Note: the PDK is modified. The flow below ran on IHP SG13G2 with a modified .lib file, in which the cells' delays, pin capacitances and power were randomly rescaled. The results are therefore not those of the original IHP SG13G2. The other PDK files (.lef, .gds, wire RC) are unchanged.

## config.mk

```make
export PLATFORM = ihp-sg13g2
export DESIGN_NAME = bus_rx_endpoint
export DESIGN_NICKNAME = d
export VERILOG_FILES = /design/src/rtl/bus_rx_endpoint_pkg.sv /design/src/rtl/bus_rx_endpoint_rx_fifo.sv /design/src/rtl/bus_rx_endpoint.sv
export SDC_FILE = /design/constraint.sdc
export NUM_CORES = 1
export LEC_CHECK = 0
export BUFFER_PORTS_ARGS = -buffer_cell sg13g2_buf_2
export CORE_MARGIN = 25
export CORE_UTILIZATION = 35
export DETAILED_ROUTE_END_ITERATION = 12
export LIB_FILES = /design/modified/sg13g2_stdcell_typ_1p20V_25C.lib
export PLACE_DENSITY_LB_ADDON = 0.25
export SLEW_MARGIN = 40
export SYNTH_ARGS = -nofsm -noshare
export SYNTH_HDL_FRONTEND = slang
export SYNTH_SLANG_ARGS = --single-unit
```

## constraint.sdc

```tcl
create_clock -name clk -period 1.1 [get_ports clk]
set_clock_uncertainty 0.05 [all_clocks]
set_input_delay 0 -clock clk [delete_from_list [all_inputs] [get_ports clk]]
set_output_delay 0 -clock clk [all_outputs]
set_load 0.1 [all_outputs]
```

## src/rtl/bus_rx_endpoint_pkg.sv

```systemverilog
// Shared constants and helpers for the bus receive endpoint.
package bus_rx_endpoint_pkg;

    localparam int unsigned id_w  = 8;
    localparam int unsigned cnt_w = 16;
    localparam logic [id_w-1:0] bcast_id = 8'hFF;

    // Saturating increment for the event counters.
    function automatic logic [cnt_w-1:0] sat_inc(input logic [cnt_w-1:0] v);
        return (v == '1) ? v : v + cnt_w'(1);
    endfunction

endpackage

```

## src/rtl/bus_rx_endpoint_rx_fifo.sv

```systemverilog
// Receive FIFO with explicit occupancy count and a registered head output.
module rx_fifo #(
    parameter int unsigned width = 16,
    parameter int unsigned depth = 8
) (
    input  logic                       clk,
    input  logic                       rst_n,
    input  logic                       wr_en,
    input  logic [width-1:0]           wr_data,
    input  logic                       pop,
    output logic [width-1:0]           rd_data,
    output logic [$clog2(depth):0]     count,
    output logic                       full,
    output logic                       empty,
    output logic                       valid
);

    localparam int unsigned aw = $clog2(depth);
    localparam int unsigned cw = aw + 1;

    logic [width-1:0] mem [depth];
    logic [aw-1:0]    wr_ptr, rd_ptr, wr_ptr_n, rd_ptr_n;
    logic [cw-1:0]    count_n;
    logic [width-1:0] head_n;
    logic             do_pop, do_wr;

    // A write into a full FIFO is only allowed when the head leaves on the same edge.
    always_comb begin
        do_pop   = 1'b0;
        do_wr    = 1'b0;
        rd_ptr_n = rd_ptr;
        wr_ptr_n = wr_ptr;
        count_n  = count;
        head_n   = '0;

        do_pop = pop && valid;
        do_wr  = wr_en && (!full || do_pop);

        if (do_pop) rd_ptr_n = rd_ptr + aw'(1);
        if (do_wr)  wr_ptr_n = wr_ptr + aw'(1);
        count_n = count + cw'(do_wr) - cw'(do_pop);

        // Head bypasses the array when the incoming packet becomes the only entry.
        if (count_n == '0)
            head_n = '0;
        else if (count == cw'(do_pop))
            head_n = wr_data;
        else
            head_n = mem[rd_ptr_n];
    end

    always_ff @(posedge clk) begin
        if (do_wr) mem[wr_ptr] <= wr_data;
    end

    always_ff @(posedge clk or negedge rst_n) begin
        if (!rst_n) begin
            rd_ptr  <= '0;
            wr_ptr  <= '0;
            count   <= '0;
            full    <= 1'b0;
            empty   <= 1'b1;
            valid   <= 1'b0;
            rd_data <= '0;
        end else begin
            rd_ptr  <= rd_ptr_n;
            wr_ptr  <= wr_ptr_n;
            count   <= count_n;
            full    <= (count_n == cw'(depth));
            empty   <= (count_n == '0);
            valid   <= (count_n != '0);
            rd_data <= head_n;
        end
    end

endmodule

```

## src/rtl/bus_rx_endpoint.sv

```systemverilog
// Bus receive endpoint: destination filter, receive FIFO, drop and miss counters.
module bus_rx_endpoint
    import bus_rx_endpoint_pkg::*;
#(
    parameter int unsigned drvrs   = 4,
    parameter int unsigned pckg_sz = 16,
    parameter int unsigned depth   = 8,
    parameter int unsigned id      = 0
) (
    input  logic                   clk,
    input  logic                   reset,
    input  logic                   push,
    input  logic [pckg_sz-1:0]     D_push,
    output logic                   rd_valid,
    input  logic                   rd_ready,
    output logic [pckg_sz-1:0]     rd_data,
    output logic                   full,
    output logic [$clog2(depth):0] count,
    output logic [cnt_w-1:0]       drop_cnt,
    output logic [cnt_w-1:0]       miss_cnt
);

    if (id >= drvrs || depth < 2 || (depth & (depth - 1)) != 0) begin : g_bad_cfg
        $error("bus_rx_endpoint: id must be < drvrs and depth a power of 2 >= 2");
    end

    logic [id_w-1:0] dest_id;
    logic            match_c, accept_c, pop_c, drop_c, miss_c;
    logic            fifo_empty;

    always_comb begin
        dest_id  = D_push[pckg_sz-1 -: id_w];
        match_c  = (dest_id == id_w'(id)) || (dest_id == bcast_id);
        accept_c = push && match_c;
        miss_c   = push && !match_c;
        pop_c    = rd_valid && rd_ready;
        drop_c   = accept_c && full && !pop_c;
    end

    rx_fifo #(
        .width (pckg_sz),
        .depth (depth)
    ) u_rx_fifo (
        .clk     (clk),
        .rst_n   (reset),
        .wr_en   (accept_c),
        .wr_data (D_push),
        .pop     (pop_c),
        .rd_data (rd_data),
        .count   (count),
        .full    (full),
        .empty   (fifo_empty),
        .valid   (rd_valid)
    );

    always_ff @(posedge clk or negedge reset) begin
        if (!reset) begin
            drop_cnt <= '0;
            miss_cnt <= '0;
        end else begin
            if (drop_c) drop_cnt <= sat_inc(drop_cnt);
            if (miss_c) miss_cnt <= sat_inc(miss_cnt);
        end
    end

    // Empty flag is redundant with rd_valid at this level.
    logic unused_ok;
    assign unused_ok = fifo_empty;

endmodule

```

## ihp-sg13g2_excerpts/config.mk

```make
# Excerpt of ihp-sg13g2/config.mk
# A value set with ?= is a default, which the design's own settings replace.
export DONT_USE_CELLS += \
sg13g2_lgcp_1 \
sg13g2_sighold \
sg13g2_slgcp_1 \
sg13g2_dfrbp_2
export MIN_ROUTING_LAYER    ?= Metal2
export MAX_ROUTING_LAYER    ?= Metal5
```

## ihp-sg13g2_excerpts/tech.lef

```lef
# Excerpt of ihp-sg13g2/lef/sg13g2_tech.lef
LAYER Metal2
  TYPE ROUTING ;
  DIRECTION VERTICAL ;
  PITCH 0.48 ;
  WIDTH 0.20 ;
END Metal2
LAYER Metal3
  TYPE ROUTING ;
  DIRECTION HORIZONTAL ;
  PITCH 0.42 ;
  WIDTH 0.20 ;
END Metal3
LAYER Metal4
  TYPE ROUTING ;
  DIRECTION VERTICAL ;
  PITCH 0.48 ;
  WIDTH 0.20 ;
END Metal4
LAYER Metal5
  TYPE ROUTING ;
  DIRECTION HORIZONTAL ;
  PITCH 0.42 ;
  WIDTH 0.20 ;
END Metal5
# Excerpt of ihp-sg13g2/lef/sg13g2_stdcell.lef
SITE CoreSite
  CLASS CORE ;
  SIZE 0.48 BY 3.78 ;
END CoreSite
```

## ihp-sg13g2_excerpts/setRC.tcl

```tcl
# Excerpt of ihp-sg13g2/setRC.tcl
# kohm/um and pF/um, for estimates until the routed wires are extracted.
set_layer_rc -layer Metal2 -resistance 2.53519E-03 -capacitance 1.69121E-04
set_layer_rc -layer Metal3 -resistance 1.54329E-03 -capacitance 1.82832E-04
set_layer_rc -layer Metal4 -resistance 6.31424E-04 -capacitance 1.66454E-04
set_layer_rc -layer Metal5 -resistance 6.84051E-04 -capacitance 8.57431E-05
set_wire_rc -signal -resistance 2.07259E-03 -capacitance 1.73072E-04
set_wire_rc -clock -resistance 2.48603E-03 -capacitance 1.44812E-04
```

## ihp-sg13g2_excerpts/modified/cells.lib

```liberty
/* modified .lib (not the original values) */
/* An excerpt, not the whole library; the values are the modified ones that the flow read. It holds,
   for a selection of cell families, the type with the most total area after synthesis of run 1.
   Some cells of the worst setup path after layout of run 1 are included. Some of that path's arcs
   have their delay table, with only the index points near the path's slews and loads. Where several
   tables fit an arc's edges, the slowest sets its delay; tables that set no delay on this path are
   left out. The other tables are samples, cut to their first index points. Everything else is left
   out. */
/* /design/modified/sg13g2_stdcell_typ_1p20V_25C.lib (modified) */
library (sg13g2_stdcell_typ_1p20V_25C) {
  delay_model : table_lookup;
  capacitive_load_unit (1,pf);
  leakage_power_unit : "1pW";
  time_unit : "1ns";
  voltage_unit : "1V";
  nom_voltage : 1.2;
  power_lut_template (POWER_7x7ds1) {
    variable_1 : input_transition_time;
    variable_2 : total_output_net_capacitance;
  }
  lu_table_template (TIMING_DELAY_7x7ds1) {
    variable_1 : input_net_transition;
    variable_2 : total_output_net_capacitance;
  }
  power_lut_template (passive_POWER_7x1ds1) {
    variable_1 : input_transition_time;
  }
  cell (sg13g2_a21o_1) {
    area : 12.7008;
    cell_leakage_power : 104.475;
    pin (X) {
      direction : "output";
      function : "((A1*A2)+B1)";
      timing () {
        related_pin : "A1";
        timing_sense : positive_unate;
        timing_type : combinational;
        cell_rise (TIMING_DELAY_7x7ds1) {
          index_1 ("0.0186, 0.0966");
          index_2 ("0.001, 0.0234, 0.039");
          values ( \
            "0.0500766, 0.0939052, 0.121193", \
            "0.0723187, 0.116225, 0.1435" \
          );
        }
      }
    }
    pin (A1) {
      direction : "input";
      capacitance : 0.00217406;
      rise_capacitance : 0.00216798;
      fall_capacitance : 0.00218015;
    }
    pin (A2) {
      direction : "input";
      capacitance : 0.00224587;
      rise_capacitance : 0.00228111;
      fall_capacitance : 0.00221062;
    }
    pin (B1) {
      direction : "input";
      capacitance : 0.0021053;
      rise_capacitance : 0.00215677;
      fall_capacitance : 0.00205385;
    }
  }
  cell (sg13g2_and4_1) {
    area : 14.5152;
    cell_leakage_power : 101.779;
    pin (X) {
      direction : "output";
      function : "(A*B*C*D)";
      timing () {
        related_pin : "A";
        timing_sense : positive_unate;
        timing_type : combinational;
        cell_rise (TIMING_DELAY_7x7ds1) {
          index_1 ("0.0186, 0.0966, 0.174");
          index_2 ("0.001, 0.0234, 0.039");
          values ( \
            "0.0614428, 0.106191, 0.130798", \
            "0.0776844, 0.122803, 0.147366", \
            "0.0909495, 0.136563, 0.16129" \
          );
        }
      }
    }
    pin (A) {
      direction : "input";
      capacitance : 0.0020854;
      rise_capacitance : 0.00207363;
      fall_capacitance : 0.00209716;
    }
    pin (B) {
      direction : "input";
      capacitance : 0.0021963;
      rise_capacitance : 0.00222663;
      fall_capacitance : 0.00216595;
    }
    pin (C) {
      direction : "input";
      capacitance : 0.00219225;
      rise_capacitance : 0.00223077;
      fall_capacitance : 0.00215372;
    }
    pin (D) {
      direction : "input";
      capacitance : 0.00219925;
      rise_capacitance : 0.00224609;
      fall_capacitance : 0.00215241;
    }
  }
  cell (sg13g2_buf_1) {
    area : 7.2576;
    cell_leakage_power : 59.5712;
    pin (X) {
      direction : "output";
      function : "A";
    }
    pin (A) {
      direction : "input";
      capacitance : 0.00226339;
      rise_capacitance : 0.00229273;
      fall_capacitance : 0.00223405;
    }
  }
  cell (sg13g2_buf_2) {
    area : 9.072;
    pin (X) {
      direction : "output";
      function : "A";
      timing () {
        related_pin : "A";
        timing_sense : positive_unate;
        timing_type : combinational;
        cell_fall (TIMING_DELAY_7x7ds1) {
          index_1 ("0.0186, 0.0966, 0.174");
          index_2 ("0.001, 0.0468");
          values ( \
            "0.0311343, 0.0625097", \
            "0.0496376, 0.081676", \
            "0.0618028, 0.0948126" \
          );
        }
      }
    }
    pin (A) {
      direction : "input";
      capacitance : 0.00261926;
      rise_capacitance : 0.002663;
      fall_capacitance : 0.00257552;
    }
  }
  cell (sg13g2_dfrbpq_1) {
    area : 48.9888;
    cell_leakage_power : 224.627;
    pin (Q) {
      direction : "output";
      function : "IQ";
      timing () {
        related_pin : "CLK";
        timing_sense : non_unate;
        timing_type : rising_edge;
        cell_rise (TIMING_DELAY_7x7ds1) {
          index_1 ("0.0186, 0.0966, 0.174");
          index_2 ("0.0234, 0.039");
          values ( \
            "0.181676, 0.217195", \
            "0.212956, 0.24857", \
            "0.233905, 0.26951" \
          );
        }
      }
    }
    pin (CLK) {
      direction : "input";
      capacitance : 0.00227114;
      rise_capacitance : 0.00243487;
      fall_capacitance : 0.00208012;
      internal_power () {
        rise_power (passive_POWER_7x1ds1) {
          index_1 ("0.0186, 0.0966");
          values ( \
            "0.0175644, 0.0169502" \
          );
        }
      }
    }
    pin (D) {
      direction : "input";
      capacitance : 0.00116409;
      rise_capacitance : 0.00115581;
      fall_capacitance : 0.00117237;
    }
    pin (RESET_B) {
      direction : "input";
      capacitance : 0.00417106;
      rise_capacitance : 0.0041792;
      fall_capacitance : 0.00416427;
    }
    ff (IQ,IQN) {
      clear : "RESET_B'";
      clocked_on : "CLK";
      next_state : "D";
    }
  }
  cell (sg13g2_inv_1) {
    area : 5.4432;
    cell_leakage_power : 29.6115;
    pin (Y) {
      direction : "output";
      function : "!(A)";
      timing () {
        related_pin : "A";
        timing_sense : negative_unate;
        timing_type : combinational;
        cell_rise (TIMING_DELAY_7x7ds1) {
          index_1 ("0.0186, 0.0966, 0.174");
          index_2 ("0.001, 0.0234");
          values ( \
            "0.0129558, 0.053485", \
            "0.025095, 0.0802488", \
            "0.0311594, 0.101449" \
          );
        }
      }
    }
    pin (A) {
      direction : "input";
      capacitance : 0.00301082;
      rise_capacitance : 0.00306516;
      fall_capacitance : 0.0029565;
    }
  }
  cell (sg13g2_mux2_1) {
    area : 18.144;
    cell_leakage_power : 155.194;
    pin (X) {
      direction : "output";
      function : "(!S*A0)+(S*A1)";
      internal_power () {
        related_pin : "S";
        rise_power (POWER_7x7ds1) {
          index_1 ("0.0186, 0.0966");
          index_2 ("0.001, 0.0234, 0.039");
          values ( \
            "0.015249, 0.0158884, 0.0159346", \
            "0.0150955, 0.0157025, 0.0158006" \
          );
        }
      }
    }
    pin (A0) {
      direction : "input";
      capacitance : 0.00236347;
      rise_capacitance : 0.00239956;
      fall_capacitance : 0.00232737;
    }
    pin (A1) {
      direction : "input";
      capacitance : 0.00245192;
      rise_capacitance : 0.00248787;
      fall_capacitance : 0.00241597;
    }
    pin (S) {
      direction : "input";
      capacitance : 0.00429276;
      rise_capacitance : 0.0043321;
      fall_capacitance : 0.00425343;
    }
  }
  cell (sg13g2_mux4_1) {
    area : 38.1024;
    pin (X) {
      direction : "output";
      function : "(A0*(!S0*!S1))+(A1*(S0*!S1))+(A2*(!S0*S1))+(A3*(S0*S1))";
      timing () {
        related_pin : "S0";
        timing_sense : negative_unate;
        timing_type : combinational;
        when : "(A2 * !A3 * S1)";
        cell_rise (TIMING_DELAY_7x7ds1) {
          index_1 ("0.0186, 0.0966");
          index_2 ("0.001, 0.0234");
          values ( \
            "0.11953, 0.174353", \
            "0.144894, 0.19994" \
          );
        }
      }
    }
    pin (A0) {
      direction : "input";
      capacitance : 0.00236504;
      rise_capacitance : 0.002402;
      fall_capacitance : 0.00232808;
    }
    pin (A1) {
      direction : "input";
      capacitance : 0.00234578;
      rise_capacitance : 0.00238047;
      fall_capacitance : 0.0023111;
    }
    pin (A2) {
      direction : "input";
      capacitance : 0.00236389;
      rise_capacitance : 0.00239938;
      fall_capacitance : 0.0023284;
    }
    pin (A3) {
      direction : "input";
      capacitance : 0.00241639;
      rise_capacitance : 0.00245088;
      fall_capacitance : 0.00238189;
    }
    pin (S0) {
      direction : "input";
      capacitance : 0.00701146;
      rise_capacitance : 0.00835606;
      fall_capacitance : 0.00566687;
    }
    pin (S1) {
      direction : "input";
      capacitance : 0.00426534;
      rise_capacitance : 0.0043123;
      fall_capacitance : 0.00421838;
    }
  }
  cell (sg13g2_nand2_1) {
    area : 7.2576;
    cell_leakage_power : 48.7474;
    pin (Y) {
      direction : "output";
      function : "!(A*B)";
    }
    pin (A) {
      direction : "input";
      capacitance : 0.00352083;
      rise_capacitance : 0.00357172;
      fall_capacitance : 0.00346995;
    }
    pin (B) {
      direction : "input";
      capacitance : 0.00363331;
      rise_capacitance : 0.00377716;
      fall_capacitance : 0.00348944;
    }
  }
  cell (sg13g2_nand4_1) {
    area : 10.8864;
    pin (Y) {
      direction : "output";
      function : "!(A*B*C*D)";
      timing () {
        related_pin : "C";
        timing_sense : negative_unate;
        timing_type : combinational;
        cell_fall (TIMING_DELAY_7x7ds1) {
          index_1 ("0.0186, 0.0966, 0.174");
          index_2 ("0.001, 0.0234");
          values ( \
            "0.0490976, 0.159411", \
            "0.0650008, 0.178003", \
            "0.0761131, 0.194165" \
          );
        }
      }
    }
    pin (A) {
      direction : "input";
      capacitance : 0.00350266;
      rise_capacitance : 0.00354101;
      fall_capacitance : 0.00346429;
    }
    pin (B) {
      direction : "input";
      capacitance : 0.00367261;
      rise_capacitance : 0.00379052;
      fall_capacitance : 0.0035547;
    }
    pin (C) {
      direction : "input";
      capacitance : 0.00369547;
      rise_capacitance : 0.00382887;
      fall_capacitance : 0.00356206;
    }
    pin (D) {
      direction : "input";
      capacitance : 0.00365919;
      rise_capacitance : 0.00380795;
      fall_capacitance : 0.00351045;
    }
  }
  cell (sg13g2_nor2_1) {
    area : 7.2576;
    cell_leakage_power : 53.071;
    pin (Y) {
      direction : "output";
      function : "!(A+B)";
    }
    pin (A) {
      direction : "input";
      capacitance : 0.00325353;
      rise_capacitance : 0.00322303;
      fall_capacitance : 0.00328402;
    }
    pin (B) {
      direction : "input";
      capacitance : 0.00312339;
      rise_capacitance : 0.00320226;
      fall_capacitance : 0.00304451;
    }
  }
  cell (sg13g2_nor4_1) {
    area : 10.8864;
    pin (Y) {
      direction : "output";
      function : "!(A+B+C+D)";
      timing () {
        related_pin : "B";
        timing_sense : negative_unate;
        timing_type : combinational;
        cell_rise (TIMING_DELAY_7x7ds1) {
          index_1 ("0.0186, 0.0966");
          index_2 ("0.001, 0.0234");
          values ( \
            "0.0954368, 0.324922", \
            "0.11699, 0.347532" \
          );
        }
      }
    }
    pin (A) {
      direction : "input";
      capacitance : 0.00319582;
      rise_capacitance : 0.00315907;
      fall_capacitance : 0.00323257;
    }
    pin (B) {
      direction : "input";
      capacitance : 0.00321321;
      rise_capacitance : 0.00320344;
      fall_capacitance : 0.00322297;
    }
    pin (C) {
      direction : "input";
      capacitance : 0.00318039;
      rise_capacitance : 0.0031952;
      fall_capacitance : 0.00316557;
    }
    pin (D) {
      direction : "input";
      capacitance : 0.00303087;
      rise_capacitance : 0.00312917;
      fall_capacitance : 0.00293258;
    }
  }
  cell (sg13g2_o21ai_1) {
    area : 9.072;
    cell_leakage_power : 50.656;
    pin (Y) {
      direction : "output";
      function : "!((A1+A2)*B1)";
      timing () {
        related_pin : "A1";
        timing_sense : negative_unate;
        timing_type : combinational;
        cell_rise (TIMING_DELAY_7x7ds1) {
          index_1 ("0.0186, 0.0966");
          index_2 ("0.001, 0.0234, 0.039");
          values ( \
            "0.0561469, 0.187847, 0.278027", \
            "0.0800926, 0.215067, 0.305484" \
          );
        }
      }
      internal_power () {
        related_pin : "B1";
        rise_power (POWER_7x7ds1) {
          index_1 ("0.0186, 0.0966");
          index_2 ("0.001, 0.0234");
          values ( \
            "0.00201958, 0.00263202", \
            "0.00183669, 0.00235055" \
          );
        }
      }
    }
    pin (A1) {
      direction : "input";
      capacitance : 0.00293325;
      rise_capacitance : 0.00301384;
      fall_capacitance : 0.00285266;
    }
    pin (A2) {
      direction : "input";
      capacitance : 0.00290632;
      rise_capacitance : 0.00306896;
      fall_capacitance : 0.00274368;
    }
    pin (B1) {
      direction : "input";
      capacitance : 0.00279238;
      rise_capacitance : 0.00287067;
      fall_capacitance : 0.00271409;
    }
  }
  cell (sg13g2_or2_1) {
    area : 9.072;
    cell_leakage_power : 44.809;
    pin (X) {
      direction : "output";
      function : "(A+B)";
      timing () {
        related_pin : "A";
        timing_sense : positive_unate;
        timing_type : combinational;
        cell_rise (TIMING_DELAY_7x7ds1) {
          index_1 ("0.0186, 0.0966");
          index_2 ("0.001, 0.0234");
          values ( \
            "0.0298744, 0.0648407", \
            "0.0495711, 0.0848148" \
          );
        }
      }
    }
    pin (A) {
      direction : "input";
      capacitance : 0.00214781;
      rise_capacitance : 0.00213959;
      fall_capacitance : 0.00215603;
    }
    pin (B) {
      direction : "input";
      capacitance : 0.00199849;
      rise_capacitance : 0.0020436;
      fall_capacitance : 0.00195338;
    }
  }
  cell (sg13g2_tiehi) {
    area : 7.2576;
    cell_leakage_power : 31.9364;
    pin (L_HI) {
      direction : "output";
      function : "1";
    }
  }
  cell (sg13g2_xnor2_1) {
    area : 14.5152;
    cell_leakage_power : 97.3835;
    pin (Y) {
      direction : "output";
      function : "!(A^B)";
    }
    pin (A) {
      direction : "input";
      capacitance : 0.00449743;
      rise_capacitance : 0.00452398;
      fall_capacitance : 0.00447088;
    }
    pin (B) {
      direction : "input";
      capacitance : 0.00407065;
      rise_capacitance : 0.00408769;
      fall_capacitance : 0.00405361;
    }
  }
  cell (sg13g2_xor2_1) {
    area : 14.5152;
    pin (X) {
      direction : "output";
      function : "(A^B)";
      timing () {
        related_pin : "A";
        timing_sense : positive_unate;
        timing_type : combinational;
        when : "!B";
        cell_fall (TIMING_DELAY_7x7ds1) {
          index_1 ("0.0966, 0.174");
          index_2 ("0.001, 0.0234");
          values ( \
            "0.0932656, 0.143303", \
            "0.108818, 0.160242" \
          );
        }
      }
    }
    pin (A) {
      direction : "input";
      capacitance : 0.00459622;
      rise_capacitance : 0.00465092;
      fall_capacitance : 0.0045415;
    }
    pin (B) {
      direction : "input";
      capacitance : 0.00410849;
      rise_capacitance : 0.00417342;
      fall_capacitance : 0.00404356;
    }
  }
}
```

Results with the modified .lib:
---- Word-level counts from Yosys, hierarchy flattened ----
Memories as Yosys holds them, arrays and structs flattened.
Cells that the tools add are included.
word-level totals
  register bits after elaboration ......... 60
  bits in latches ......................... 0
  bits in writable memories ............... 128
  memory bits (read-only) ................. 0
  input bits .............................. 20
  output and inout port bits .............. 54
  memories ................................ 1
operators by class
  $add $sub $neg .......................... 6
  $mul .................................... 0
  divide/modulo/power cells ............... 0
  magnitude comparators ................... 0
  equality and inequality tests ........... 5
  shifts and indexed selects .............. 0
  multiplexer cells ....................... 5
  bitwise operators ....................... 2
  reductions and logical operators ........ 17
memory list
  memory         depth  bits a word  read ports  clocked after memory_dff  write ports  line                           RTL
  u_rx_fifo.mem  8      16           1           0                         1            bus_rx_endpoint_rx_fifo.sv:21  logic [width-1:0] mem [depth];
operator list
  operator                                                          count
  16-bit by 1-bit adder with 16-bit output (second input constant)  2
  16-bit equality test (second input constant)                      2
  16-bit two-way mux                                                2
  8-bit equality test (second input constant)                       1
  8-bit zero test                                                   1
  1-bit logical AND                                                 7
  3-bit by 1-bit adder with 3-bit output (second input constant)    2
  4-bit by 1-bit adder with 4-bit output                            1
  4-bit by 1-bit equality test with 1-bit output                    1
  4-bit equality test (second input constant)                       1
  4-bit zero test                                                   1
  2-bit AND reduction                                               2
  4-bit nonzero test                                                1
  4-bit by 1-bit subtractor with 4-bit output                       1
  1-bit zero test                                                   3
  3-bit two-way mux                                                 1
  1-bit logical OR                                                  2
  1-bit two-way mux                                                 2
  1-bit NOT                                                         2

---- Logic depth before layout (Yosys ltp) ----
Gate-level depths: netlist of run 1.
  word-level depth ........................ 8
  mapped depth ............................ 12

---- Hierarchy ----
A second synthesis of run 1 with hierarchy kept.
unflattened totals
  cells, all modules ...................... 640
  area, all modules ....................... 15,774.2 um^2
modules (own cells, without submodules)
  module           times used  cells each  area an instance (um^2)  sequential area each (um^2)
  rx_fifo          1           492         12,909.3                 7,691.2
  bus_rx_endpoint  1           148         2,864.8                  1,567.6

---- Worst setup path before layout of run 1 ----
OpenSTA, ideal clock, no wires.
  path kind ............................... flip-flop to flip-flop
  from .................................... register u_rx_fifo.valid
  to ...................................... memory u_rx_fifo.mem[1][6]
  setup time .............................. 0.097 ns
  arrival ................................. 1.094 ns
  data required time ...................... 0.953 ns
  setup slack ............................. -0.141 ns
  cell stages (with the launch flop) ...... 9
  path buffers ............................ 3
  path through ............................ dfrbpq_1 > nand2_1 > nand2_1 > nand3b_1 > buf_1 > nor4_1 > buf_2 > buf_2 > mux2_1
on the way
  longest elaborated chain between the ends .. 6
ends and longest elaborated chain
  element                                    line                           RTL
  from (decl)                                bus_rx_endpoint_rx_fifo.sv:15  output logic valid
  from (signal assigned)                     bus_rx_endpoint_rx_fifo.sv:71  valid <= (count_n != '0);
  1-bit logical AND                          bus_rx_endpoint.sv:36          pop_c = rd_valid && rd_ready;
  1-bit logical AND *                        bus_rx_endpoint_rx_fifo.sv:36  do_pop = pop && valid;
  1-bit logical OR *                         bus_rx_endpoint_rx_fifo.sv:37  do_wr = wr_en && (!full || do_pop);
  1-bit logical AND *                        bus_rx_endpoint_rx_fifo.sv:37
  1-bit two-way mux *                        bus_rx_endpoint_rx_fifo.sv:53  if (do_wr) mem[wr_ptr] <= wr_data;
  1-bit two-way mux (implied by the code) *  bus_rx_endpoint_rx_fifo.sv:53
  to (decl)                                  bus_rx_endpoint_rx_fifo.sv:21
Mark *: on every way between the ends. The rest lies on a longest branch, timed or not.

---- Worst setup path after layout of run 1 ----
  from .................................... register u_rx_fifo.rd_ptr[0]
  to ...................................... register u_rx_fifo.rd_data[6]
on the way
  longest elaborated chain between the ends .. 5
ends and longest elaborated chain
  element                                 line                           RTL
  from (decl)                             bus_rx_endpoint_rx_fifo.sv:22  logic [aw-1:0] wr_ptr, rd_ptr, wr_ptr_n, rd_ptr_n;
  from (signal assigned)                  bus_rx_endpoint_rx_fifo.sv:66  rd_ptr <= rd_ptr_n;
  3-bit by 1-bit adder with 3-bit output  bus_rx_endpoint_rx_fifo.sv:39  if (do_pop) rd_ptr_n = rd_ptr + aw'(1);
  3-bit two-way mux *                     bus_rx_endpoint_rx_fifo.sv:39
  memory 8 x 16 bit *                     n/a
  16-bit two-way mux *                    bus_rx_endpoint_rx_fifo.sv:46  else if (count == cw'(do_pop))
  16-bit two-way mux *                    bus_rx_endpoint_rx_fifo.sv:44  if (count_n == '0)
  net u_rx_fifo.head_n[6]                 bus_rx_endpoint_rx_fifo.sv:24  logic [width-1:0] head_n;
  to (signal assigned)                    bus_rx_endpoint_rx_fifo.sv:72  rd_data <= head_n;
  to (decl)                               bus_rx_endpoint_rx_fifo.sv:11  output logic [width-1:0] rd_data,
Mark *: on every way through the listed nets, which the timed path passes. The rest lies on a longest branch.
A chain may end at the register's enable or synchronous reset.

---- The excerpt's cells in the synthesized netlist of run 1 ----
cells by type
  cell type                      count  area (um^2)
  dfrbpq_1                       188    9,209.9
  mux2_1                         66     1,197.5
  mux4_1                         31     1,181.2
  o21ai_1                        49     444.5
  xnor2_1                        25     362.9
  nor2_1                         48     348.4
  inv_1                          58     315.7
  nand2_1                        36     261.3
  buf_1                          33     239.5
  a21o_1                         16     203.2
  buf_2                          19     172.4
  xor2_1                         11     159.7
  and4_1                         9      130.6
  nor4_1                         12     130.6
  nand4_1                        11     119.8
  or2_1                          3      27.2
  tiehi                          1      7.3
  types not in the excerpt (19)  80     878.1
  total                          696    15,389.6

---- Cell delays on the worst setup path of the routed design of run 1 ----
Loads are pin plus wire capacitance. Wire resistance can move a delay away from a plain table lookup.
launch
  path kind ............................... flip-flop to flip-flop
  clock arrival at the launching flip-flop .. 0.1726 ns
arcs
  cell type  timing arc  edges         wire delay to the input (ns)  slew at the input (ns)  load capacitance (pF)  arc delay (ns)
  dfrbpq_1   CLK -> Q    rise -> rise  0.0000                        0.0126                  0.0305                 0.1951
  nand4_1    C -> Y      rise -> fall  0.0004                        0.1059                  0.0136                 0.1303
  xor2_1     A -> X      fall -> fall  0.0001                        0.1120                  0.0043                 0.1038
  buf_2      A -> X      fall -> fall  0.0000                        0.0436                  0.0153                 0.0468
  buf_1      A -> X      fall -> fall  0.0002                        0.0183                  0.0438                 0.0773
  mux4_1     S0 -> X     fall -> rise  0.0007                        0.0715                  0.0054                 0.1475
  nor2_1     B -> Y      rise -> fall  0.0001                        0.0298                  0.0056                 0.0312
  nor4_1     B -> Y      fall -> rise  0.0001                        0.0313                  0.0051                 0.1408
at the end point
  arrival ................................. 1.0471 ns
  data required time ...................... 1.1038 ns
  setup slack ............................. 0.0567 ns

Results with the modified .lib:
==> results of run 1 <==
## sequential cells by signal (all words and copies together) (netlist names)
signal	count
drop_cnt	16
miss_cnt	16
u_rx_fifo.count	4
u_rx_fifo.full	1
u_rx_fifo.mem	128
u_rx_fifo.rd_data	16
u_rx_fifo.rd_ptr	3
u_rx_fifo.valid	1
u_rx_fifo.wr_ptr	3
## metrics by stage
step           hold slack, ps  cells  cell area [um2]  setup TNS (ps)  utilization [%]
2_1_floorplan            29.5    823            16300               0                -
4_1_cts                  23.1    978            18800               0             43.3
3_3_place_gp             76.1    913            17100               0             39.4
6_report                 36.9    982            18900               0             43.5
3_5_place_dp             77.9    913            17100               0             39.4
5_1_grt                  41.9    982            18900           -3.44             43.5
## layer usage
metal / part of all wire (%) / vias to the layer above / global-route usage (%)
Metal5: 0 / - / 0
Metal4: 0.10 / 0 / 0
Metal1: - / 3024 / -
Metal2: 52 / 2516 / 12.7
Metal3: 48 / 11 / 9.55
## cell families after synthesis
logic type             after synthesis
flip-flops                         188
AND/OR/NAND/NOR                    180
buffers and inverters              112
multiplexers                        97
AO/OA/AOI/OAI                       82
XOR/XNOR                            36
other                                1
## critical path, delay by kind of cell (launching register included)
kind / cells / cell delay, ps
XOR/XNOR: 1 / 100
buffers and inverters: 2 / 130
flip-flops: 1 / 200
multiplexers: 1 / 150
AND/OR/NAND/NOR: 3 / 300
## final timing paths
check	endpoint	startpoint	slack, ps	cells past startpoint
max in group asynchronous	u_rx_fifo.rd_data[10]	reset	600	5
min in group asynchronous	drop_cnt[7]	reset	110	2
worst min register to register	u_rx_fifo.mem[6][14]	u_rx_fifo.mem[6][14]	160	2
worst min-delay path	u_rx_fifo.mem[1][12]	D_push[14]	40	4
worst max register to register	u_rx_fifo.rd_data[6]	u_rx_fifo.rd_ptr[0]	60	7
worst max-delay path	u_rx_fifo.rd_data[6]	u_rx_fifo.rd_ptr[0]	60	7
## layout by cell type, fill, tap and decap left out, types with 2 or more instances in the layout
cell type	Yosys	routed
nor2_1	48	48
nand3_1	18	18
and2_1	3	3
nor4_2	3	6
buf_8	0	35
nand2_2	3	3
tiehi	1	128
and4_1	9	9
buf_1	33	66
or2_1	3	2
xnor2_1	25	25
dlygate4sd3_1	0	12
a21oi_1	13	13
nand4_1	11	11
inv_1	58	58
dfrbpq_2	0	8
mux4_1	31	31
a21o_1	16	16
nand3b_1	2	2
nor4_1	12	9
or3_1	2	2
a22oi_1	3	3
dfrbpq_1	188	180
mux2_1	66	66
nand2_1	36	36
buf_2	19	83
o21ai_1	49	49
nor3_2	2	2
xor2_1	11	11
nor3_1	15	15
nand2b_1	5	5
and3_1	4	4
buf_16	1	16
## repair_timing
item / CTS / global route
setup buffers: 0 / 4
endpoints found under the setup margin: 0 / 35
gates resized for setup: 0 / 5
hold buffers: 12 / 0
endpoints found under the hold margin: 104 / 0
## power groups by stage
stage	Sequential (mW)	Clock [mW]	Combinational (mW)
detailed placement	16.4	0	7.24
global placement	16.4	0	7.23
global route	16.4	7.29	7.63
finish	16.3	6.93	7.25
floorplan	17.8	0	4.40
CTS	16.3	7.00	7.26
## final cells by class
| cell class | instances | area, um2 |
|---|---|---|
| Sequential cell | 188 | 9220 |
| Fill cell | 2527 | 24500 |
| Timing Repair Buffer | 160 | 1460 |
| Inverter | 58 | 316 |
| Tie cell | 128 | 929 |
| Multi-Input combinational cell | 395 | 5420 |
| Clock buffer | 53 | 1530 |
==> summary.md, run 1 <==
| Metric | Value |
|---|---|
| Min-Delay Path Class | in2reg |
| Synth Area per Inst | 22.1 um2 |
| H-Tree Depth | 5 |
| Setup WS pre-CTS | 32.0 ps |
| Post-synthesis mux area share | 15.5% |
| Clk root buf | buf_8 |
| Failing checks | max-fanout violations |
| Largest net degree at the start of global routing | 17 |
| CP Cell Sequence | nand4_1 > xor2_1 > buf_2 > buf_1 > mux4_1 > nor2_1 > nor4_1 |
| Drt initial violations | 165 |
| Sequential area share after synthesis | 59.8% |
| DRC viols | 0 |
| Simple-Gate Fraction of Synth Area | 10.9% |
| Tmin final | 1040 ps |
| Cell row count | 55 |
| Crit Path Max Fanout | 6 |
| P_int | 24.7 mW |
| Cells after synthesis | 696 |
| Dpl hpwl | 21.3 mm |
| Routability Congestion | 0.503 |
| Max Slew Vio Count | 0 |
| Clk Latency, worst-skew pair | 170 ps |
| Max-Cap Viols | 0 |
| Final period util | 94.8% |
| Synthesized flop and latch total | 188 |
| Area share of the largest cell type after synthesis | 59.8% |
| TritonCTS buffer count | 49 |
| Netlist cell types | 36 |
| Vias per inst | 5.65 |
| Ant diodes | 0 |
| Final-report hold violation count | 0 |
| First-pass DRT Iterations | 7 |
| WP data required | 1100 ps |
| Boundary Pins | 74 |
| CP arrival | 1050 ps |
| Number of nets in the layout | 1000 |
| Tightest Pin Transition | 310 ps |
| Total number of vias | 5551 |
| Top_reg_cell synth | dfrbpq_1 |
| Pins over their fanout limit | 1 |
| CP max-delay cell | dfrbpq_1 |
| Maximum vdd drop | 0.0201 V |
| Yosys Warn Count | 1 |
| Share of post-route cells with drive strength above 1 | 16.0% |
| CTS tree | done |
| Die span in y | 260 um |
| Global route overflow | 0 |
| Antenna violations before repair | 0 |
| Metal4 wire length | 28 um |
| Final worst slack | 56.7 ps |
| Synthesis-to-layout area growth | 22.7% |
| Tot Pwr | 30.5 mW |
| FMAX | 958 MHz |
| Gr usage total | 5.48% |
| Compound-gate portion of the synthesized area | 5.28% |
| Remaining antenna violation count after routing | 0 |
| Bufs on Longest Clock Path | 3 |
| Detailed-routing wirelength on Metal2 | 14.6 mm |
| Core region area | 0.0434 mm2 |
| Sequential Power Share | 53.5% |
| Well Taps | 0 |
| Vias in the first global route | 6047 |
| XOR/XNOR share of the synthesized area | 3.40% |
| CP endpoint kind | register |
| Max-Slew Margin vs Limit | 87.6% |
| Setup Viol. Count Final | 0 |
| Synthesized area | 0.0154 mm2 |
| Post-synth top cells | dfrbpq_1, mux2_1, inv_1 |
| Top cell type by total area after synthesis | dfrbpq_1 |
| Power density over the cells | 1620 mW/mm2 |
| Critical Path Start Type | register |
| Die footprint | 0.0674 mm2 |
| CP peak stage delay | 200 ps |
| Most common cell in the netlist | dfrbpq_1 |
| Worst-path clk slew | 10 ps |
| Main combinational cell family by area after synthesis | multiplexers |
| Crit path kind | reg2reg |
| CTS Sinks | 188 |
| Leak | 901 nW |
| Combinational share of power | 23.8% |
| Sw power | 5.78 mW |
| Horiz. Die Dim | 260 um |
| Switching share of power | 18.9% |
| Final wirelength | 28.0 mm |
| First-pass GRT wire length | 42.4 mm |
| Starting Density | 35.5% |
| WL per Instance | 28.5 um |
| Clk network pwr share | 22.7% |
| Port bufs | 73 |
| Run status | finished, violations left |
| Ranking of synthesized cells by area | dfrbpq_1, mux2_1, mux4_1 |
| Metal3 routed WL | 13.3 mm |
No activity file was read; power rests on OpenSTA's default activity.
==> inputs of run 2 (changes only) <==
--- a/config.mk
+++ b/config.mk
@@ -6,6 +6,7 @@
 export NUM_CORES = 1
 export LEC_CHECK = 0
 export BUFFER_PORTS_ARGS = -buffer_cell sg13g2_buf_2
+export CORE_ASPECT_RATIO = 1.1
 export CORE_MARGIN = 25
 export CORE_UTILIZATION = 35
 export DETAILED_ROUTE_END_ITERATION = 12
Results with the modified .lib:
==> summary.md, run 2 (synthesis results as in run 1) <==
| Metric | Value |
|---|---|
| CP Cell Sequence | dlygate4sd3_1 > buf_2 > nor4_2 > a22oi_1 > nand3b_1 > buf_1 > nor4_1 > buf_2 > mux2_1 |
| Core region area | 0.0429 mm2 |
| First-pass GRT wire length | 41.3 mm |
| Vias per inst | 5.57 |
| Setup bufs post-CTS | 0 |
| Final-report hold violation count | 0 |
| Routability Congestion | 0.519 |
| Tmin final | 992 ps |
| Delay-heaviest family, CP | buffers and inverters |
| H-Tree Depth | 5 |
| WP data required | 1130 ps |
| Maximum vdd drop | 0.0152 V |
| TritonCTS buffer count | 49 |
| Multi-input logic area | 0.00542 mm2 |
| Largest net degree at the start of global routing | 17 |
| Most frequent cells in the layout | dfrbpq_1, tiehi, buf_2, buf_1, mux2_1 |
| Share of post-route cells with drive strength above 1 | 15.6% |
| Power density over the cells | 1610 mW/mm2 |
| Gr usage total | 5.36% |
| Remaining antenna violation count after routing | 0 |
| Tightest Pin Transition | 190 ps |
| Pins over their fanout limit | 1 |
| Metal3 routed WL | 13.1 mm |
| Total number of vias | 5480 |
| Run status | finished, violations left |
| Die footprint | 0.0675 mm2 |
| Bufs on Longest Clock Path | 3 |
| Final wirelength | 26.9 mm |
| Crit path kind | in2reg |
| Boundary Pins | 74 |
| Critical Path Start Type | primary input |
| Max Slew Vio Count | 0 |
| Sequential cell area | 0.00922 mm2 |
| CP endpoint kind | register |
| Most common cell after layout, fill and taps aside | dfrbpq_1 |
| WP buf/inv | 4 |
| Number of nets in the layout | 1000 |
| Cell row count | 57 |
| Tot Pwr | 30.4 mW |
| Global route overflow | 0 |
| Metal4 wire length | 178 um |
| Antenna violations before repair | 0 |
| FMAX | 1010 MHz |
| Most flop-heavy register | u_rx_fifo.mem |
| Dpl hpwl | 20.5 mm |
| CP peak stage delay | 180 ps |
| CP max-delay cell | dlygate4sd3_1 |
| Setup Total Neg Slack | 0 ps |
| Leak | 882 nW |
| Horiz. Die Dim | 250 um |
| Drt initial violations | 168 |
| Clk root buf | buf_8 |
| Failing checks | max-fanout violations |
| Setup Viol. Count Final | 0 |
| Final period util | 90.1% |
| WL per Instance | 27.4 um |
| CP arrival | 1020 ps |
| Port bufs | 73 |
| Well Taps | 0 |
| Vias in the first global route | 5980 |
| Crit Path Max Fanout | 8 |
| Highest metal used | Metal5 |
| Synthesis-to-layout area growth | 22.6% |
| Die span in y | 270 um |
| Clk Latency, worst-skew pair | 170 ps |
| DRC viols | 0 |
| Min-Delay Path Class | in2reg |
| First-pass DRT Iterations | 4 |
| CTS tree | done |
| Detailed-routing wirelength on Metal2 | 13.6 mm |
| CTS Sinks | 188 |
| Fillers | 2515 |
| Most Frequent Cell on Critical Path | buf_2 |
| Max-Cap Viols | 0 |
| Max reg flops | 128 |
| Max-Slew Margin vs Limit | 92.4% |
| RSZ-0062 raised after global routing | no |
| Starting Density | 35.9% |
| Worst-path clk slew | 10 ps |
| Ant diodes | 0 |
==> run 2: through the flow <==
stage          instances  util [%]  hold slack [ps]  worst slack (ps)  instance area (um2)
2_1_floorplan        823         -             29.5              1.65                16300
3_3_place_gp         917      39.8             85.0              31.2                17100
3_5_place_dp         917      39.8             84.9              37.6                17100
4_1_cts              982      43.8             14.1              35.1                18800
5_1_grt              983      43.9             24.0              10.6                18900
6_report             983      43.9             34.5               108                18900
==> run 2: worst reg2reg max path: cells and delay by family (launching register included) <==
family / cells / stage delay [ps]
xor+xnor: 1 / 110
flops: 1 / 200
mux: 1 / 160
buf+inv: 2 / 150
simple gates: 3 / 210
==> run 2: per-layer routing <==
layer | vias to the layer above | GRT usage [%]
Metal5 | - | 0
Metal4 | 2 | 0
Metal3 | 21 | 9.41
Metal2 | 2430 | 12.3
Metal1 | 3027 | -
==> run 2: final timing paths <==
check	cells after the start	slack [ps]	end	from
worst min-delay path	4	30	u_rx_fifo.mem[4][14]	D_push[14]
min in group asynchronous	2	90	drop_cnt[8]	reset
worst min register to register	2	160	u_rx_fifo.mem[6][14]	u_rx_fifo.mem[6][14]
worst max register to register	7	120	u_rx_fifo.rd_data[13]	u_rx_fifo.rd_ptr[0]
worst max-delay path	9	110	u_rx_fifo.mem[5][3]	D_push[15]
max in group asynchronous	5	610	miss_cnt[1]	reset
==> run 2: layout make-up <==
cell class,instances,share of cell area [%]
flip-flops and latches,188,48.9
repair buffers,160,7.58
tie cells,128,4.93
multi-input cells,395,28.7
inverters,58,1.67
clock buffers,54,8.17
==> run 2: power breakdown <==
| part | switching, mW | internal, mW |
|---|---|---|
| combinational | 3.46 | 3.76 |
| clock | 1.95 | 4.96 |
| sequential | 0.296 | 16.0 |
| total | 5.71 | 24.7 |
==> run 2: what timing repair did <==
item                                    CTS  global route
gates resized for setup                   0             5
hold endpoints to repair                104             1
hold buffers                             11             1
endpoints found under the setup margin    0            74
==> inputs of run 3 (changes only) <==
--- a/config.mk
+++ b/config.mk
@@ -11,6 +11,7 @@
 export CORE_UTILIZATION = 35
 export DETAILED_ROUTE_END_ITERATION = 12
 export LIB_FILES = /design/modified/sg13g2_stdcell_typ_1p20V_25C.lib
+export MAX_ROUTING_LAYER = Metal4
 export PLACE_DENSITY_LB_ADDON = 0.25
 export SLEW_MARGIN = 40
 export SYNTH_ARGS = -nofsm -noshare
Results with the modified .lib:
==> summary.md, run 3 (synthesis results as in run 1) <==
| Metric | Value |
|---|---|
| Min-Delay Path Class | in2reg |
| Max-Slew Margin vs Limit | 92.4% |
| Power density over the cells | 1610 mW/mm2 |
| Well Taps | 0 |
| First-pass DRT Iterations | 4 |
| Crit Path Max Fanout | 8 |
| Worst flop-to-flop path startpoint | u_rx_fifo.rd_ptr[0] |
| Clk Latency, worst-skew pair | 170 ps |
| Core region area | 0.0429 mm2 |
| Share of post-route cells with drive strength above 1 | 15.6% |
| P_int | 24.7 mW |
| Setup bufs post-CTS | 0 |
| Tmin final | 1010 ps |
| Critical Path Start Type | primary input |
| Most frequent cells in the layout | dfrbpq_1, tiehi, buf_2, buf_1, mux2_1 |
| Metal3 routed WL | 13.1 mm |
| RR Endpoint | u_rx_fifo.rd_data[11] |
| Setup Total Neg Slack | 0 ps |
| Starting Density | 35.9% |
| Switching share of power | 18.8% |
| Run status | finished, violations left |
| Dpl hpwl | 20.5 mm |
| CP peak stage delay | 180 ps |
| Sw power | 5.73 mW |
| FMAX | 992 MHz |
| Metal4 wire length | 81 um |
| Vias in the first global route | 6011 |
| Leak | 882 nW |
| Clk network pwr share | 22.7% |
| Global route overflow | 0 |
| WP data required | 1130 ps |
| Worst-path clk slew | 10 ps |
| Final period util | 91.6% |
| Gr usage total | 7.40% |
| Number of nets in the layout | 1000 |
| Final-report hold violation count | 0 |
| Tightest Pin Transition | 190 ps |
| Max reg flops | 128 |
| Sequential Power Share | 53.5% |
| First-pass GRT wire length | 41.3 mm |
| Vias per inst | 5.56 |
| Synthesis-to-layout area growth | 22.6% |
| H-Tree Depth | 5 |
| WL per Instance | 27.3 um |
| Die footprint | 0.0675 mm2 |
| Horiz. Die Dim | 250 um |
| Crit path kind | in2reg |
| Bufs on Longest Clock Path | 3 |
| Routability Congestion | 0.643 |
| Worst R2R Path Depth | 7 |
| Remaining antenna violation count after routing | 0 |
| CTS Sinks | 188 |
| Max Slew Vio Count | 0 |
| Hold Crit Endpoint | u_rx_fifo.mem[4][14] |
| CP endpoint kind | register |
| Delay-heaviest family, CP | buffers and inverters |
| Detailed-routing wirelength on Metal2 | 13.6 mm |
| Final wirelength | 26.9 mm |
| Setup Viol. Count Final | 0 |
| Critical hold path startpoint | D_push[14] |
| WP buf/inv | 4 |
| Drt initial violations | 177 |
| CP max-delay cell | dlygate4sd3_1 |
| CP arrival | 1040 ps |
| Antenna violations before repair | 0 |
| Failing checks | max-fanout violations |
| CTS tree | done |
| Cell row count | 57 |
| Max-Cap Viols | 0 |
| Hold WS | 32.7 ps |
| Post-layout util | 43.9% |
| Total number of vias | 5464 |
| RSZ-0062 raised after global routing | no |
| Clk root buf | buf_8 |
| Largest net degree at the start of global routing | 17 |
| Worst reg-to-reg setup slack | 120 ps |
| Post-Layout Cell Count | 983 |
| TritonCTS buffer count | 49 |
| Maximum vdd drop | 0.0152 V |
| Most Frequent Cell on Critical Path | buf_2 |
| Port bufs | 73 |
| Pins over their fanout limit | 1 |
| CP Cell Sequence | dlygate4sd3_1 > buf_2 > nor4_2 > a22oi_1 > nand3b_1 > buf_1 > nor4_1 > buf_2 > mux2_1 |
| Most flop-heavy register | u_rx_fifo.mem |
| Worst Hold Depth | 4 |
| DRC viols | 0 |
| Boundary Pins | 74 |
| Ant diodes | 0 |
| Die span in y | 270 um |
| Most common cell after layout, fill and taps aside | dfrbpq_1 |
| Placed Cells | 917 |
| Combinational share of power | 23.8% |
## run 3: cell counts in the layout (fill, tap and decap cells not counted)
No cell type changed its count.
## run 3: worst max path at each step
stage | cells past startpoint | slack (ps) | startpoint | to
floorplan | 11 | 2 | u_rx_fifo.count[0] | u_rx_fifo.rd_data[10]
finish | 9 | 90 | D_push[15] | u_rx_fifo.mem[5][6]
global placement | 6 | 30 | u_rx_fifo.rd_ptr[0] | u_rx_fifo.rd_data[0]
CTS | 6 | 40 | u_rx_fifo.rd_ptr[0] | u_rx_fifo.rd_data[0]
global route | 10 | 10 | D_push[15] | u_rx_fifo.mem[0][11]
detailed placement | 6 | 40 | u_rx_fifo.rd_ptr[0] | u_rx_fifo.rd_data[0]
## run 3: worst min-delay path: cells and delay by family
kind,cells,cell delay [ps]
compound gates,1,40
buf+inv,2,130
simple gates,1,60
## run 3: what timing repair did
action                                  CTS  global route
hold endpoints to repair                104             1
endpoints found under the setup margin    0            74
gates resized for setup                   0             5
hold buffers                             11             1
## run 3: through the flow
step / cell area [um2] / setup slack (ps) / power [mW]
5_1_grt: 18900 / 12.7 / 31.3
4_1_cts: 18800 / 35.1 / 30.6
3_3_place_gp: 17100 / 31.2 / 23.6
6_report: 18900 / 92.2 / 30.4
2_1_floorplan: 16300 / 1.65 / 22.2
3_5_place_dp: 17100 / 37.6 / 23.6
## run 3: layout make-up
class,instances,area [um2]
tie,128,929
clock buffer,54,1540
fill,2515,24100
multi-input combinational,395,5420
inverter,58,316
timing repair buffer,160,1430
sequential,188,9220
## run 3: metal layers
layer / vias up / part of all wire (%) / GRT usage (%)
Metal5: - / 0 / -
Metal4: 0 / 0.30 / 0
Metal3: 17 / 49 / 9.43
Metal2: 2418 / 51 / 12.3
Metal1: 3029 / - / -
## run 3: power by group through the flow
stage	clock network [mW]	registers, mW	logic, mW
5_1_grt	7.29	16.3	7.65
3_5_place_dp	0	16.3	7.27
4_1_cts	7.02	16.3	7.31
6_report	6.92	16.3	7.24
3_3_place_gp	0	16.3	7.25
2_1_floorplan	0	17.8	4.40
